--- config.mk ---
export PLATFORM = asap7
export DESIGN_NAME = muldiv_arbiter
export DESIGN_NICKNAME = d
export VERILOG_FILES = /design/src/rtl/muldiv_arbiter.sv
export SDC_FILE = /design/constraint.sdc
export NUM_CORES = 1
export LEC_CHECK = 0
export BUFFER_PORTS_ARGS = -buffer_cell BUFx2_ASAP7_75t_R
export CAP_MARGIN = 20
export CORE_MARGIN = 1.2
export CORE_UTILIZATION = 53
export CORNER = WC
export DETAILED_ROUTE_END_ITERATION = 8
export PLACE_DENSITY = 0.86
export SETUP_SLACK_MARGIN = 50.0
export SLEW_MARGIN = 20
export SYNTH_ARGS = -nofsm -noshare
export SYNTH_HDL_FRONTEND = slang
export SYNTH_SLANG_ARGS = --single-unit
export TNS_END_PERCENT = 5
--- constraint.sdc ---
# times in ps, capacitances in fF
create_clock -name clk -period 385 [get_ports clk]
set_input_delay 19.25 -clock clk [delete_from_list [all_inputs] [get_ports clk]]
set_output_delay 19.25 -clock clk [all_outputs]
set_load 3 [all_outputs]
--- src/rtl/muldiv_arbiter.sv ---
// Arbiter/sequencer for the shared multi-cycle multiply/divide unit: grants one issue lane at a time, runs the unit's start/abort handshake and holds hi/lo until the owner acks.
// Optional macro MULDIV_FASTZERO_EN: MULT/MULTU with a zero operand skip the unit and complete with hi = lo = 0.
module muldiv_arbiter #(
    parameter int W = 32
) (
    input  logic         clk,
    input  logic         reset,
    input  logic         flush,
    input  logic [1:0]   req,
    input  logic [1:0]   op0,
    input  logic [1:0]   op1,
    input  logic [W-1:0] srca0,
    input  logic [W-1:0] srcb0,
    input  logic [W-1:0] srca1,
    input  logic [W-1:0] srcb1,
    input  logic [1:0]   ack,
    output logic [1:0]   ok,
    output logic [W-1:0] hi,
    output logic [W-1:0] lo,
    output logic         busy,
    output logic         unit_start,
    output logic [1:0]   unit_op,
    output logic [W-1:0] unit_a,
    output logic [W-1:0] unit_b,
    output logic         unit_abort,
    input  logic         unit_done,
    input  logic [W-1:0] unit_hi,
    input  logic [W-1:0] unit_lo
);

    typedef enum logic [1:0] {IDLE = 2'd0, RUN = 2'd1, HOLD = 2'd2} state_t;

    state_t       state_reg, state_next;
    logic         owner_reg;
    logic [1:0]   op_reg;
    logic [W-1:0] a_reg, b_reg;
    logic [W-1:0] hi_reg, lo_reg;
    logic         start_pend_reg;

    logic         grant_lane;
    logic [1:0]   grant_op;
    logic [W-1:0] grant_a, grant_b;
    logic         grant_zero;
    logic         grant;

    // Older lane (bit 0) wins whenever it is requesting.
    always_comb begin
        grant_lane = ~req[0];
        grant_op   = grant_lane ? op1   : op0;
        grant_a    = grant_lane ? srca1 : srca0;
        grant_b    = grant_lane ? srcb1 : srcb0;
`ifdef MULDIV_FASTZERO_EN
        grant_zero = ~grant_op[1] && ((grant_a == '0) || (grant_b == '0));
`else
        grant_zero = 1'b0;
`endif
    end

    assign grant = (state_reg == IDLE) && (state_next != IDLE);

    always_ff @(posedge clk or negedge reset) begin
        if (!reset) state_reg <= IDLE;
        else        state_reg <= state_next;
    end

    // A done pulse in the start cycle is ignored: the unit needs at least one cycle.
    always_comb begin
        state_next = state_reg;
        case (state_reg)
            IDLE: if (!flush && (req != 2'b00)) state_next = grant_zero ? HOLD : RUN;
            RUN: begin
                if (flush)                                state_next = IDLE;
                else if (unit_done && !start_pend_reg)    state_next = HOLD;
            end
            HOLD: begin
                if (flush)                                state_next = IDLE;
                else if (ack[owner_reg])                  state_next = IDLE;
            end
            default: state_next = IDLE;
        endcase
    end

    always_ff @(posedge clk or negedge reset) begin
        if (!reset) begin
            owner_reg      <= 1'b0;
            op_reg         <= 2'b00;
            a_reg          <= '0;
            b_reg          <= '0;
            hi_reg         <= '0;
            lo_reg         <= '0;
            start_pend_reg <= 1'b0;
        end else begin
            start_pend_reg <= 1'b0;
            if (grant) begin
                owner_reg      <= grant_lane;
                op_reg         <= grant_op;
                a_reg          <= grant_a;
                b_reg          <= grant_b;
                hi_reg         <= '0;
                lo_reg         <= '0;
                start_pend_reg <= ~grant_zero;
            end else if ((state_reg == RUN) && (state_next == HOLD)) begin
                hi_reg <= unit_hi;
                lo_reg <= unit_lo;
            end
        end
    end

    generate
        for (genvar gi = 0; gi < 2; gi++) begin : g_ok
            assign ok[gi] = (state_reg == HOLD) && (owner_reg == 1'(gi));
        end
    endgenerate

    always_comb begin
        busy       = (state_reg != IDLE);
        unit_start = 1'b0;
        unit_abort = 1'b0;
        unit_op    = 2'b00;
        unit_a     = '0;
        unit_b     = '0;
        hi         = '0;
        lo         = '0;
        if (state_reg == RUN) begin
            unit_start = start_pend_reg;
            unit_abort = flush;
            unit_op    = op_reg;
            unit_a     = a_reg;
            unit_b     = b_reg;
        end
        if (state_reg == HOLD) begin
            hi = hi_reg;
            lo = lo_reg;
        end
    end

endmodule
--- asap7_excerpts/config.mk ---
# Excerpt of asap7/config.mk
# The design's config.mk overrides what is set with ?=.
export DONT_USE_CELLS          = *x1p*_ASAP7* *xp*_ASAP7*
export DONT_USE_CELLS          += SDF* ICG*
export IO_PLACER_H             ?= M4
export IO_PLACER_V             ?= M5
export PLACE_DENSITY ?= 0.60
export MIN_ROUTING_LAYER       ?= M2
export MIN_CLK_ROUTING_LAYER   ?= M4
export MAX_ROUTING_LAYER       ?= M7
--- asap7_excerpts/tech.lef ---
# Excerpt of asap7/lef/asap7_tech_1x_201209.lef
LAYER M2
  TYPE ROUTING ;
  DIRECTION HORIZONTAL ;
  WIDTH 0.018 ;
  PITCH 0.045 0.036 ;
END M2
LAYER M3
  TYPE ROUTING ;
  DIRECTION VERTICAL ;
  PITCH 0.036 ;
  WIDTH 0.018 ;
END M3
LAYER M4
  TYPE ROUTING ;
  DIRECTION HORIZONTAL ;
  PITCH 0.048 ;
  WIDTH 0.024 ;
END M4
LAYER M5
  TYPE ROUTING ;
  DIRECTION VERTICAL ;
  PITCH 0.048 ;
  WIDTH 0.024 ;
END M5
LAYER M6
  TYPE ROUTING ;
  DIRECTION HORIZONTAL ;
  PITCH 0.064 ;
  WIDTH 0.032 ;
END M6
LAYER M7
  TYPE ROUTING ;
  DIRECTION VERTICAL ;
  PITCH 0.064 ;
  WIDTH 0.032 ;
  TYPE ROUTING ;
  DIRECTION VERTICAL ;
END M7
# Excerpt of asap7/lef/asap7sc7p5t_28_R_1x_220121a.lef
SITE asap7sc7p5t
  CLASS CORE ;
  SIZE 0.054 BY 0.270 ;
END asap7sc7p5t
--- asap7_excerpts/setRC.tcl ---
# Excerpt of asap7/setRC.tcl
# kohm/um and fF/um, for estimates until the routed wires are extracted.
set_layer_rc -layer M2 -resistance 4.62311E-02 -capacitance 1.84542E-01
set_layer_rc -layer M3 -resistance 3.63251E-02 -capacitance 1.53955E-01
set_layer_rc -layer M4 -resistance 2.03083E-02 -capacitance 1.89434E-01
set_layer_rc -layer M5 -resistance 1.93005E-02 -capacitance 1.71593E-01
set_layer_rc -layer M6 -resistance 1.18619E-02 -capacitance 1.76146E-01
set_layer_rc -layer M7 -resistance 1.25311E-02 -capacitance 1.47030E-01
set_wire_rc -signal -resistance 3.23151E-02 -capacitance 1.73323E-01
set_wire_rc -clock -resistance 5.13971E-02 -capacitance 1.44549E-01
--- asap7_excerpts/cells.lib ---
/* An excerpt, not the whole library; the values are those that the flow read. Cells: for some kinds
   of gate, the type with the most instances after synthesis of run 1. It also covers part of the
   worst setup path after synthesis of run 1. Delay tables are given for some arcs of that path.
   Where several tables fit an arc's edges, the slowest sets its delay; tables that set no delay on
   this path are left out. All files have the units and conditions of the first. Everything else is
   left out. */
/* asap7/lib/NLDM/asap7sc7p5t_AO_RVT_SS_nldm_211120.lib.gz */
library (asap7sc7p5t_AO_RVT_SS_nldm_211120) {
  delay_model : table_lookup;
  capacitive_load_unit (1,ff);
  leakage_power_unit : "1pW";
  time_unit : "1ps";
  voltage_unit : "1V";
  nom_temperature : 100;
  nom_voltage : 0.63;
  operating_conditions (PVT_0P63V_100C) {
    process : 1;
    temperature : 100;
    voltage : 0.63;
  }
  lu_table_template (delay_template_7x7_x1) {
    variable_1 : input_net_transition;
    variable_2 : total_output_net_capacitance;
  }
  cell (AOI21x1_ASAP7_75t_R) {
    area : 0.11664;
    pin (Y) {
      direction : output;
      function : "(!A1 * !B) + (!A2 * !B)";
      timing () {
        related_pin : "B";
        timing_sense : negative_unate;
        timing_type : combinational;
        when : "(A1 * !A2)";
        cell_rise (delay_template_7x7_x1) {
          index_1 ("5, 10, 20, 40, 80, 160, 320");
          index_2 ("0.36, 0.72, 1.44, 2.88, 5.76, 11.52, 23.04");
          values ( \
            "12.7283, 15.146, 19.8562, 29.1023, 47.4111, 83.8864, 156.739", \
            "14.0341, 16.4854, 21.2389, 30.6509, 48.9096, 85.3163, 158.189", \
            "17.0664, 19.4792, 24.1901, 33.5064, 51.896, 88.2735, 161.183", \
            "21.4104, 24.5949, 30.3571, 39.7861, 58.305, 94.8436, 167.674", \
            "26.7855, 31.1011, 38.696, 51.1951, 71.2068, 107.711, 180.429", \
            "33.5176, 39.1619, 48.9716, 65.8487, 92.5095, 132.828, 206.324", \
            "41.4762, 48.7961, 61.6573, 83.9761, 119.51, 174.22, 258.916" \
          );
        }
      }
    }
    pin (A1) {
      direction : input;
      capacitance : 1.02945;
      rise_capacitance : 1.02081;
      fall_capacitance : 1.02945;
    }
    pin (A2) {
      direction : input;
      capacitance : 0.885352;
      rise_capacitance : 0.885352;
      fall_capacitance : 0.883103;
    }
    pin (B) {
      direction : input;
      capacitance : 1.06635;
      rise_capacitance : 1.06635;
      fall_capacitance : 1.06424;
    }
  }
}
/* asap7/lib/NLDM/asap7sc7p5t_INVBUF_RVT_SS_nldm_220122.lib.gz */
library (asap7sc7p5t_INVBUF_RVT_SS_nldm_211120) {
  cell (INVx1_ASAP7_75t_R) {
    area : 0.04374;
    leakage_power () {
      value : 707.158;
    }
    pin (Y) {
      direction : output;
      function : "!A";
    }
    pin (A) {
      direction : input;
      capacitance : 0.578766;
      rise_capacitance : 0.578766;
      fall_capacitance : 0.578112;
    }
  }
}
/* asap7/lib/NLDM/asap7sc7p5t_OA_RVT_SS_nldm_211120.lib.gz */
library (asap7sc7p5t_OA_RVT_SS_nldm_211120) {
  lu_table_template (delay_template_7x7_x1) {
    variable_1 : input_net_transition;
    variable_2 : total_output_net_capacitance;
  }
  cell (OA211x2_ASAP7_75t_R) {
    area : 0.11664;
    pin (Y) {
      direction : output;
      function : "(A1 * B * C) + (A2 * B * C)";
      timing () {
        related_pin : "C";
        timing_sense : positive_unate;
        timing_type : combinational;
        when : "(A1 * A2 * B)";
        cell_fall (delay_template_7x7_x1) {
          index_1 ("5, 10, 20, 40, 80, 160, 320");
          index_2 ("1.44, 2.88, 5.76, 11.52, 23.04, 46.08, 92.16");
          values ( \
            "55.3076, 61.622, 71.4805, 87.7391, 116.997, 173.55, 285.534", \
            "56.8892, 63.1709, 73.0247, 89.2667, 118.586, 175.052, 287.016", \
            "60.2558, 66.5479, 76.3532, 92.6877, 122.004, 178.452, 290.452", \
            "67.6786, 73.9354, 83.786, 100.105, 129.462, 185.945, 297.911", \
            "82.7357, 88.9136, 98.7675, 115.105, 144.441, 200.895, 312.886", \
            "109.168, 115.834, 126.065, 142.508, 171.878, 228.248, 340.224", \
            "146.833, 154.321, 165.662, 183.218, 213.314, 269.73, 381.673" \
          );
        }
      }
    }
    pin (A1) {
      direction : input;
      capacitance : 0.452518;
      rise_capacitance : 0.450054;
      fall_capacitance : 0.452518;
    }
    pin (A2) {
      direction : input;
      capacitance : 0.481403;
      rise_capacitance : 0.481403;
      fall_capacitance : 0.480953;
    }
    pin (B) {
      direction : input;
      capacitance : 0.364942;
      rise_capacitance : 0.364942;
      fall_capacitance : 0.359935;
    }
    pin (C) {
      direction : input;
      capacitance : 0.375156;
      rise_capacitance : 0.375156;
      fall_capacitance : 0.368269;
    }
  }
}
/* asap7/lib/NLDM/asap7sc7p5t_SEQ_RVT_SS_nldm_220123.lib */
library (asap7sc7p5t_SEQ_RVT_SS_nldm_220123) {
  lu_table_template (delay_template_7x7) {
    variable_1 : input_net_transition;
    variable_2 : total_output_net_capacitance;
  }
  cell (DFFASRHQNx1_ASAP7_75t_R) {
    area : 0.37908;
    leakage_power () {
      value : 4004.39;
    }
    pin (QN) {
      direction : output;
      function : "IQN";
      timing () {
        related_pin : "CLK";
        timing_sense : non_unate;
        timing_type : rising_edge;
        cell_fall (delay_template_7x7) {
          index_1 ("5, 10, 20, 40, 80, 160, 320");
          index_2 ("0.72, 1.44, 2.88, 5.76, 11.52, 23.04, 46.08");
          values ( \
            "80.3453, 89.6984, 103.894, 124.444, 157.11, 215.258, 327.35", \
            "82.1774, 91.5516, 105.75, 126.286, 158.988, 217.08, 329.112", \
            "85.879, 95.2297, 109.433, 129.978, 162.66, 220.817, 332.963", \
            "92.7843, 102.134, 116.347, 136.878, 169.595, 227.733, 339.94", \
            "103.8, 113.186, 127.4, 147.952, 180.674, 238.76, 350.848", \
            "119.48, 128.851, 143.06, 163.615, 196.357, 254.443, 366.515", \
            "141.763, 151.05, 165.217, 185.76, 218.484, 276.574, 388.898" \
          );
        }
      }
    }
    pin (CLK) {
      direction : input;
      capacitance : 0.433982;
      rise_capacitance : 0.433982;
      fall_capacitance : 0.433396;
    }
    pin (D) {
      direction : input;
      capacitance : 0.527811;
      rise_capacitance : 0.527811;
      fall_capacitance : 0.521693;
    }
    pin (RESETN) {
      direction : input;
      capacitance : 0.704025;
      rise_capacitance : 0.704025;
      fall_capacitance : 0.701066;
    }
    pin (SETN) {
      direction : input;
      capacitance : 1.02641;
      rise_capacitance : 1.02641;
      fall_capacitance : 1.0259;
    }
    ff (IQN,IQNN) {
      clear : "!SETN";
      clocked_on : "CLK";
      next_state : "!D";
      preset : "!RESETN";
    }
  }
}
/* asap7/lib/NLDM/asap7sc7p5t_SIMPLE_RVT_SS_nldm_211120.lib.gz */
library (asap7sc7p5t_SIMPLE_RVT_SS_nldm_211120) {
  cell (AND3x1_ASAP7_75t_R) {
    area : 0.08748;
    leakage_power () {
      value : 1507.8;
    }
    pin (Y) {
      direction : output;
      function : "(A * B * C)";
    }
    pin (A) {
      direction : input;
      capacitance : 0.548668;
      rise_capacitance : 0.547046;
      fall_capacitance : 0.548668;
    }
    pin (B) {
      direction : input;
      capacitance : 0.511133;
      rise_capacitance : 0.511133;
      fall_capacitance : 0.501984;
    }
    pin (C) {
      direction : input;
      capacitance : 0.510343;
      rise_capacitance : 0.510343;
      fall_capacitance : 0.499426;
    }
  }
}
; Use of the excerpt's cells after synthesis of run 1
[synth_cell_usage]
columns = cell_type, count, total_area_um2
row1 = AND3x1, 166, 14.522
row2 = INVx1, 137, 5.992
row3 = DFFASRHQNx1, 134, 50.797
row4 = AOI21x1, 1, 0.117
row5 = OA211x2, 1, 0.117
row6 = other types (20), 630, 62.067
row7 = total, 1069, 133.611

; Slew, load and delay along the worst setup path after synthesis of run 1
; OpenSTA, ideal clock, no wires.
[synth_launch]
path_type = register to register
launch_clock_arrival_ps = 0.0
[synth_path_arcs]
columns = cell_type, arc, edges, input_transition_ps, load_cap_fF, arc_delay_ps, t_out_ps
row1 = DFFASRHQNx1, CLK->QN, rise->fall, 0.0, 1.12, 83.7, 83.7
row2 = BUFx6f, A->Y, fall->fall, 40.5, 5.92, 39.4, 123.0
row3 = OA211x2, C->Y, fall->fall, 17.9, 1.12, 58.1, 181.2
row4 = BUFx6f, A->Y, fall->fall, 22.9, 6.66, 34.1, 215.3
row5 = BUFx6f, A->Y, fall->fall, 18.6, 4.54, 30.3, 245.5
row6 = BUFx6f, A->Y, fall->fall, 15.0, 5.25, 29.8, 275.4
row7 = AND3x1, C->Y, fall->fall, 16.2, 1.06, 28.1, 303.5
row8 = AOI21x1, B->Y, fall->rise, 16.1, 0.53, 17.0, 320.5
[synth_capture]
arrival_ps = 320.5
required_ps = 346.7
path_slack_ps = 26.2

==> run_results.csv, run 1 <==
group,metric,value,unit
drt,wl_per_cell,2.38,um
synthesis,syn_area,134,sq um
floorplanning,die_height,18.3,um
drt,vias_per_cell,7.44,
floorplanning,io_pins,339,
drt,vias,14200,
timing,slew_viol_final,0,
grt,first_global_vias,13000,
timing,tns,-7158,ps
timing,rsz0062_at_grt,"true",
clock_tree,numClockSinks,134,
clock_tree,numCtsBuffers,17,
worst_setup_path,required,366,ps
pwr,peakVddDrop,0.00350,V
final_layout,finalNonFillerCells,1907,
min_path,hold_path.class,"input pin to register",
placement,hpwl,2630,um
floorplanning,fp.dieW,18.3,um
worst_setup_path,cp_num_buf_inv,4,
status,violations,"setup timing",
final_layout,syn_to_final_growth,46.1,%
timing,fmax,2260,MHz
synthesis,avgSynthCellArea,0.125,sq um
placement,place_congestion,0.551,
grt,grt_max_degree,65,
worst_setup_path,cp.arrival,423,ps
worst_setup_path,r2r_slack,-16,ps
floorplanning,core_area,248,sq um
clock_tree,root_buffer,"BUFx4",
drt,drt_first_iter_violations,384,
final_layout,nets,1983,
timing,fin_worst_skew,6.44,ps
drt,drtPass1Iterations,4,
final_layout,drive_gt1_frac,0.499,
clock_tree,clockBufferDepth,2,
worst_setup_path,cp_slowest_cell,"DFFASRHQNx1",
run,cap_violations,0,
worst_setup_path,startpoint_type,"register",
synthesis,yosysSeqAreaShare,0.380,
floorplanning,core.rowCount,58,
pwr,clkPwrFrac,0.229,
placement,io_buffers,338,
synthesis,yosys_warnings,1,
drt,routed_wirelength,4540,um
drt,detail-route-antenna-nets,0,
final_layout,finalInstanceArea,195,sq um
worst_setup_path,path_class,"register to primary output",
worst_setup_path,path_cells,"BUFx6f, INVx11, BUFx12f, AND3x1, BUFx3",
worst_setup_path,critPathMaxFanout,13,
synthesis,synthCells,1069,
placement,postPlaceCellArea,163,sq um
timing,worst_slew_pin_slew,190,ps
floorplanning,dieArea,334,sq um
final_layout,antennaDiodeCount,0,
timing,finalHoldViolCount,0,
grt,grt.overflow.total,0,
clock_tree,clk_pin_slew,23,ps
grt,grt_pass1_wl,6750,um
worst_setup_path,critPathCaptureType,"primary output",
worst_setup_path,cp_top_family,"buffers and inverters",
final_layout,num-fill-cells,986,
pwr,p_switching,486,uW
synthesis,synth-main-ff-cell,"DFFASRHQNx1",
synthesis,synthArstFlopShare,1.00,
floorplanning,start_util,0.539,
synthesis,synth_cell_types,25,
clock_tree,ctsHtreeMaxLevel,4,
pwr,intPower,890,uW
pwr,p_leak,2340,nW
pwr,total_power,1.38,mW
timing,hold_ws,3.37,ps
synthesis,synth.ff_latch_count,134,
status,status,"complete, but fails checks",
pwr,seq_power_share,0.306,
drt,drcViolationCount,0,
pwr,p_comb_frac,0.465,
clock_tree,clock_latency,122,ps
grt,grtUsageTotal,0.154,
worst_setup_path,crit_path_max_incr_delay,107,ps
final_layout,final_core_util,0.788,
pwr,netSwitchingFraction,0.352,
timing,period_needed,442,ps
timing,finalSetupViolCount,216,
timing,worst_slack,-57.0,ps
clock_tree,cts_tree,"built",
pwr,power.density,7060,nW/um^2
timing,fin_crit_sh,1.15,
placement,placedCellCount,1580,
placement,pre_cts_ws,7.67,ps
timing,relSlewSlack,0.405,
==> final cells by class <==
type,instances,area (sq um),area share
tie,134,5.86,0.0300
multi-input combinational,670,67.2,0.344
timing repair buffer,683,56.7,0.291
sequential,134,50.8,0.260
tap,116,3.38,0.0173
inverter,139,6.36,0.0326
clock inverter,10,0.860,0.00441
clock buffer,21,4.02,0.0206
==> cell usage after synthesis (2+ instances only) <==
master | count | area share
DFFASRHQNx1 | 134 | 0.38
NAND2x2 | 2 | 0.0022
AND5x1 | 64 | 0.056
INVx2 | 2 | 0.00087
INVx1 | 137 | 0.045
BUFx4f | 2 | 0.0017
NOR2x1 | 35 | 0.023
AND3x1 | 166 | 0.11
OA21x2 | 100 | 0.076
AO21x1 | 132 | 0.086
BUFx2 | 105 | 0.057
AND2x2 | 67 | 0.044
OR4x1 | 32 | 0.024
BUFx6f | 6 | 0.0065
OR3x1 | 2 | 0.0013
AOI211x1 | 32 | 0.042
AO22x1 | 32 | 0.031
BUFx3 | 12 | 0.0079
==> kinds of logic (layout without fill, tap and decap cells) <==
logic type / after synthesis / after routing / share of synthesized area
AND/OR/NAND/NOR: 370 / 370 / 0.261
AO/OA/AOI/OAI: 300 / 300 / 0.240
buffers and inverters: 264 / 853 / 0.119
flip-flops: 134 / 134 / 0.380
other: 1 / 134 / 0.000327
==> worst reg2reg max path, delay by kind of cell, from the launching register on <==
kind	cells	stage delay, ps
buf+inv	4	161
flops	1	101
compound gates	3	129
==> layout by cell type (no fill, tap or decap) <==
master	count
AND2x2	67
AOI21x1	1
AND5x2	1
AO22x1	30
OR3x1	2
BUFx4f	4
BUFx12f	13
INVx6	1
BUFx8	2
BUFx6f	24
TIEHIx1	134
OA211x2	1
BUFx2	506
INVx3	4
NOR2x1	32
NAND2x2	2
BUFx4	1
AO32x1	1
OR4x1	32
INVx4	4
AND3x1	166
INVx1	135
NAND2x1	1
BUFx10	21
AND4x1	1
BUFx5	4
INVx2	1
NOR2x2	3
OAI21x1	1
OA21x2	100
INVx11	1
AO21x1	132
DFFASRHQNx1	134
AO22x2	2
BUFx3	129
INVx5	3
AOI211x1	32
AND5x1	63
==> per-layer routing <==
metal,up-vias,global-route usage,wire (um),share of wire
M7,-,0,0,0
M6,0,0,0,0
M5,2,0.0577,258,0.057
M4,259,0.0627,717,0.16
M3,1623,0.326,2320,0.51
M2,7271,0.306,1250,0.27
M1,5031,-,-,-
==> path summary, 6_finish.rpt <==
check | start | to | cells past startpoint
max | state_reg[0]$_DFF_PN0_ | unit_b[24] | 5
min | unit_hi[13] | hi_reg[13]$_DFFE_PN0P_ | 5
max reg2reg | state_reg[1]$_DFF_PN0_ | op_reg[1]$_DFFE_PN0P_ | 7
min reg2reg | hi_reg[15]$_DFFE_PN0P_ | hi_reg[15]$_DFFE_PN0P_ | 1
max in group asynchronous | reset | a_reg[9]$_DFFE_PN0P_ | 5
min in group asynchronous | reset | lo_reg[18]$_DFFE_PN0P_ | 5
==> timing repair <==
action	4_1_cts	5_1_grt
gates cloned	1	6
setup buffers	9	2
pin swaps	41	27
hold buffers	276	2
endpoints found under the setup margin	268	267
hold endpoints to repair	182	2
==> power groups by stage <==
stage / Combinational, mW / Clock [mW] / Sequential, mW
floorplan: 0.426 / 0 / 0.421
global placement: 0.527 / 0 / 0.424
detailed placement: 0.533 / 0 / 0.426
CTS: 0.609 / 0.316 / 0.420
global route: 0.664 / 0.326 / 0.425
finish: 0.641 / 0.316 / 0.421
Power figures use the tool's default switching activity.
==> inputs of run 2 (changes only) <==
- CORE_UTILIZATION: 53 -> 35
- PLACE_DENSITY: 0.86 -> 0.63
==> run_results.csv, run 2 (synthesis results as in run 1) <==
group,metric,value,unit
final_layout,num-fill-cells,1980,
final_layout,final_common_cell,"BUFx2",
worst_setup_path,required,366,ps
drt,vias,13700,
drt,routed_wirelength,4440,um
clock_tree,clockBufferDepth,2,
final_layout,mostFrequentLayoutCells,"BUFx2, AND3x1, INVx1, DFFASRHQNx1, TIEHIx1",
drt,drt_first_iter_violations,207,
timing,fin_crit_sh,1.18,
timing,worst_slack,-70.2,ps
clock_tree,numClockSinks,134,
final_layout,final_core_util,0.539,
drt,vias_per_cell,6.95,
worst_setup_path,r2r_slack,-31,ps
grt,grt.busiest_layer,"M2",
worst_setup_path,critPathMaxFanout,6,
timing,rsz0062_at_grt,"true",
placement,postPlaceCellArea,165,sq um
floorplanning,dieArea,481,sq um
clock_tree,root_buffer,"BUFx4",
grt,grt_util_m3,0.216,
final_layout,register_area,50.8,sq um
drt,drtPass1Iterations,4,
placement,pre_cts_ws,8.54,ps
worst_setup_path,path_class,"register to primary output",
grt,grtUsageTotal,0.110,
drt,drcViolationCount,0,
grt,grt_pass1_wl,6860,um
worst_setup_path,critPathCaptureType,"primary output",
timing,relSlewSlack,0.332,
final_layout,antennaDiodeCount,0,
placement,place_congestion,0.562,
floorplanning,io_pins,339,
grt,use_m4,0.0461,
pwr,peakVddDrop,0.00305,V
status,status,"complete, but fails checks",
pwr,total_power,1.39,mW
placement,io_buffers,338,
grt,first_global_vias,12900,
clock_tree,ctsHtreeMaxLevel,4,
final_layout,nets,2018,
grt,grt.overflow.total,0,
clock_tree,cts_tree,"built",
drt,detail-route-antenna-nets,0,
floorplanning,core.rowCount,71,
worst_setup_path,cp.arrival,436,ps
floorplanning,start_util,0.358,
final_layout,drive_gt1_frac,0.512,
timing,slew_viol_final,0,
clock_tree,clock_latency,122,ps
final_layout,multi_input_area,67.6,sq um
min_path,hold_path.class,"input pin to register",
pwr,power.density,6900,nW/um^2
floorplanning,core_area,374,sq um
drt,wl_per_cell,2.26,um
timing,period_needed,455,ps
timing,fin_worst_skew,7.16,ps
floorplanning,die_height,21.9,um
final_layout,syn_to_final_growth,50.7,%
timing,finalHoldViolCount,0,
placement,hpwl,2840,um
floorplanning,fp.dieW,21.9,um
grt,gr-usage-m2,0.248,
pwr,p_leak,2500,nW
run,cap_violations,0,
clock_tree,clk_pin_slew,24,ps
status,violations,"setup timing",
worst_setup_path,startpoint_type,"register",
timing,worst_slew_pin_slew,214,ps
clock_tree,numCtsBuffers,17,
timing,fmax,2200,MHz
final_layout,finalInstanceArea,201,sq um
grt,grt_max_degree,67,
timing,finalSetupViolCount,204,
==> run 2: critical path, cell delays in order (launching register included) <==
cell         delay (ps)
DFFASRHQNx1          98
BUFx6f               42
INVx8                15
NAND2x2              29
BUFx6f               39
BUFx12f              31
NOR2x1               18
BUFx3                37
==> run 2: cell type report <==
class,instances,area share
clock inverter,9,0.00398
timing repair buffer,718,0.305
multi-input combinational,670,0.336
inverter,139,0.0314
clock buffer,23,0.0216
tap,142,0.0206
tie,134,0.0291
sequential,134,0.252
==> run 2: through the flow <==
stage,setup TNS (ps),hold WS (ps),std cells
6_report,-9359,4.16,1969
5_1_grt,-13012,0.105,1969
4_1_cts,-10124,0.0841,1958
3_5_place_dp,0,44.4,1610
3_3_place_gp,0,44.6,1610
2_1_floorplan,0,-9.00,1202
==> run 2: where the power goes <==
group	total [mW]	internal [mW]	switching, mW
combinational	0.639	0.328	0.309
sequential	0.419	0.389	0.0299
clock	0.331	0.190	0.141
==> run 2: routing by layer <==
| metal | wire length [um] | up-vias |
|---|---|---|
| M7 | 0 | - |
| M1 | - | 5102 |
| M4 | 567 | 178 |
| M5 | 167 | 0 |
| M2 | 1610 | 7296 |
| M3 | 2090 | 1117 |
| M6 | 0 | 0 |
==> run 2: timing repair <==
item / CTS / global route
pin swaps: 14 / 32
hold buffers: 290 / 8
endpoints found under the setup margin: 269 / 269
setup buffers: 15 / 3
endpoints found under the hold margin: 235 / 8
gates cloned: 11 / 0
==> run 2: worst paths after layout <==
kind,cells after the start,startpoint,to
max in group asynchronous,7,reset,owner_reg$_DFFE_PN0P_
hold / removal,5,unit_hi[12],hi_reg[12]$_DFFE_PN0P_
hold reg to reg,1,hi_reg[11]$_DFFE_PN0P_,hi_reg[11]$_DFFE_PN0P_
min in group asynchronous,6,reset,b_reg[3]$_DFFE_PN0P_
setup / recovery,7,state_reg[1]$_DFF_PN0_,hi[20]
setup reg to reg,7,state_reg[1]$_DFF_PN0_,a_reg[21]$_DFFE_PN0P_
==> inputs of run 3 (changes only) <==
--- a/config.mk
+++ b/config.mk
@@ -14,2 +14,3 @@
 export PLACE_DENSITY = 0.63
+export REMOVE_ABC_BUFFERS = 1
 export SETUP_SLACK_MARGIN = 50.0
==> constraint.sdc (replaced) <==
# times in ps, capacitances in fF
create_clock -name clk -period 385 [get_ports clk]
set_input_delay 77 -clock clk [delete_from_list [all_inputs] [get_ports clk]]
set_output_delay 77 -clock clk [all_outputs]
set_load 3 [all_outputs]
==> run_results.csv, run 3 (synthesis results as in run 1) <==
group,metric,value,unit
floorplanning,core_area,374,sq um
worst_setup_path,crit_path_max_incr_delay,111,ps
placement,hpwl,2940,um
min_path,hold_path.class,"input pin to register",
timing,relSlewSlack,0.539,
final_layout,finalNonFillerCells,1671,
grt,grt.overflow.total,0,
timing,fin_crit_sh,1.30,
final_layout,antennaDiodeCount,0,
grt,grt_pass1_wl,6170,um
worst_setup_path,startpoint_type,"register",
clock_tree,numClockSinks,134,
worst_setup_path,critPathCaptureType,"primary output",
placement,placedCellCount,1628,
placement,postPlaceCellArea,166,sq um
drt,drtPass1Iterations,4,
min_path,holdPathStages,3,
worst_setup_path,r2r_cells,7,
final_layout,mostFrequentLayoutCells,"BUFx2, AND3x1, INVx1, DFFASRHQNx1, TIEHIx1",
placement,pre_cts_ws,-8.72,ps
timing,slew_viol_final,0,
clock_tree,numCtsBuffers,17,
clock_tree,clock_latency,127,ps
floorplanning,core.rowCount,71,
worst_setup_path,cp_slowest_cell,"DFFASRHQNx1",
clock_tree,clk_pin_slew,24,ps
pwr,p_leak,2040,nW
final_layout,drive_gt1_frac,0.409,
drt,detail-route-antenna-nets,0,
floorplanning,start_util,0.358,
clock_tree,cts_tree,"built",
placement,io_buffers,338,
drt,vias_per_cell,7.29,
floorplanning,fp.dieW,21.9,um
clock_tree,root_buffer,"BUFx4",
timing,worst_slack,-114,ps
placement,place_congestion,0.559,
drt,vias,12200,
timing,worst_slew_pin_slew,147,ps
worst_setup_path,path_class,"register to primary output",
grt,grt_max_degree,49,
pwr,peakVddDrop,0.00270,V
drt,routed_wirelength,4080,um
drt,drcViolationCount,0,
worst_setup_path,path_cells,"INVx3, BUFx6f, AND3x1, BUFx2",
timing,hold_ws,10.2,ps
floorplanning,io_pins,339,
worst_setup_path,required,308,ps
timing,tns,-16151,ps
status,violations,"setup timing",
pwr,power.density,7540,nW/um^2
clock_tree,ctsHtreeMaxLevel,4,
drt,wl_per_cell,2.44,um
timing,finalSetupViolCount,233,
worst_setup_path,critPathMaxFanout,22,
timing,finalHoldViolCount,0,
timing,period_needed,499,ps
final_layout,finalInstanceArea,176,sq um
clock_tree,clockBufferDepth,2,
grt,grtUsageTotal,0.100,
timing,fmax,2000,MHz
floorplanning,dieArea,481,sq um
final_layout,final_common_cell,"BUFx2",
final_layout,nets,1720,
floorplanning,die_height,21.9,um
drt,drt_first_iter_violations,290,
timing,rsz0062_at_grt,"true",
run,cap_violations,0,
final_layout,syn_to_final_growth,31.5,%
worst_setup_path,cp.arrival,422,ps
grt,first_global_vias,11100,
status,status,"complete, but fails checks",
timing,fin_worst_skew,7.91,ps
-- run 3: timing repair --
action                                  in CTS  in global routing
hold endpoints to repair                    38                  0
endpoints found under the setup margin     269                269
pin swaps                                    7                  2
setup buffers                                3                  2
cloned                                       0                  4
hold buffers                                 2                  0
-- run 3: metrics by stage --
| stage | util | power [mW] |
|---|---|---|
| finish | 0.470 | 1.33 |
| global route | 0.470 | 1.37 |
| CTS | 0.466 | 1.32 |
| detailed placement | 0.446 | 0.974 |
| global placement | 0.446 | 0.969 |
| floorplan | - | 0.816 |
-- run 3: cell type report --
cell class / count / area (sq um)
clock buffers: 23 / 4.40
clock inverters: 9 / 0.773
fillers: 2082 / 198
inverters: 139 / 6.28
multi-input cells: 670 / 66.8
flip-flops and latches: 134 / 50.8
well taps: 142 / 4.14
tie cells: 134 / 5.86
repair buffers: 420 / 36.6
-- run 3: final timing paths --
kind | from | endpoint | slack, ps
max | state_reg[1]$_DFF_PN0_ | lo[28] | -114
min | srcb1[0] | b_reg[0]$_DFFE_PN0P_ | 10
max reg2reg | state_reg[1]$_DFF_PN0_ | b_reg[23]$_DFFE_PN0P_ | -31
min reg2reg | hi_reg[3]$_DFFE_PN0P_ | hi_reg[3]$_DFFE_PN0P_ | 100
max in group asynchronous | reset | a_reg[15]$_DFFE_PN0P_ | 317
min in group asynchronous | reset | lo_reg[12]$_DFFE_PN0P_ | 12
-- run 3: critical path: cells and delay by family, from the launching register on --
kind          cells  cell delay [ps]
flops             1              111
simple gates      1               50
buf+inv           3              124
-- run 3: power breakdown --
group / switching [mW] / internal, mW / total, mW
combinational: 0.290 / 0.282 / 0.575
clock: 0.138 / 0.193 / 0.332
sequential: 0.0297 / 0.389 / 0.419
total: 0.459 / 0.864 / 1.33
-- run 3: layer usage --
metal	global-route usage	vias to the layer above	wire, um
M7	0	-	0
M6	0	0	0
M5	0.0304	0	169
M4	0.0497	170	518
M3	0.183	877	1850
M2	0.231	6621	1550
M1	-	4506	-
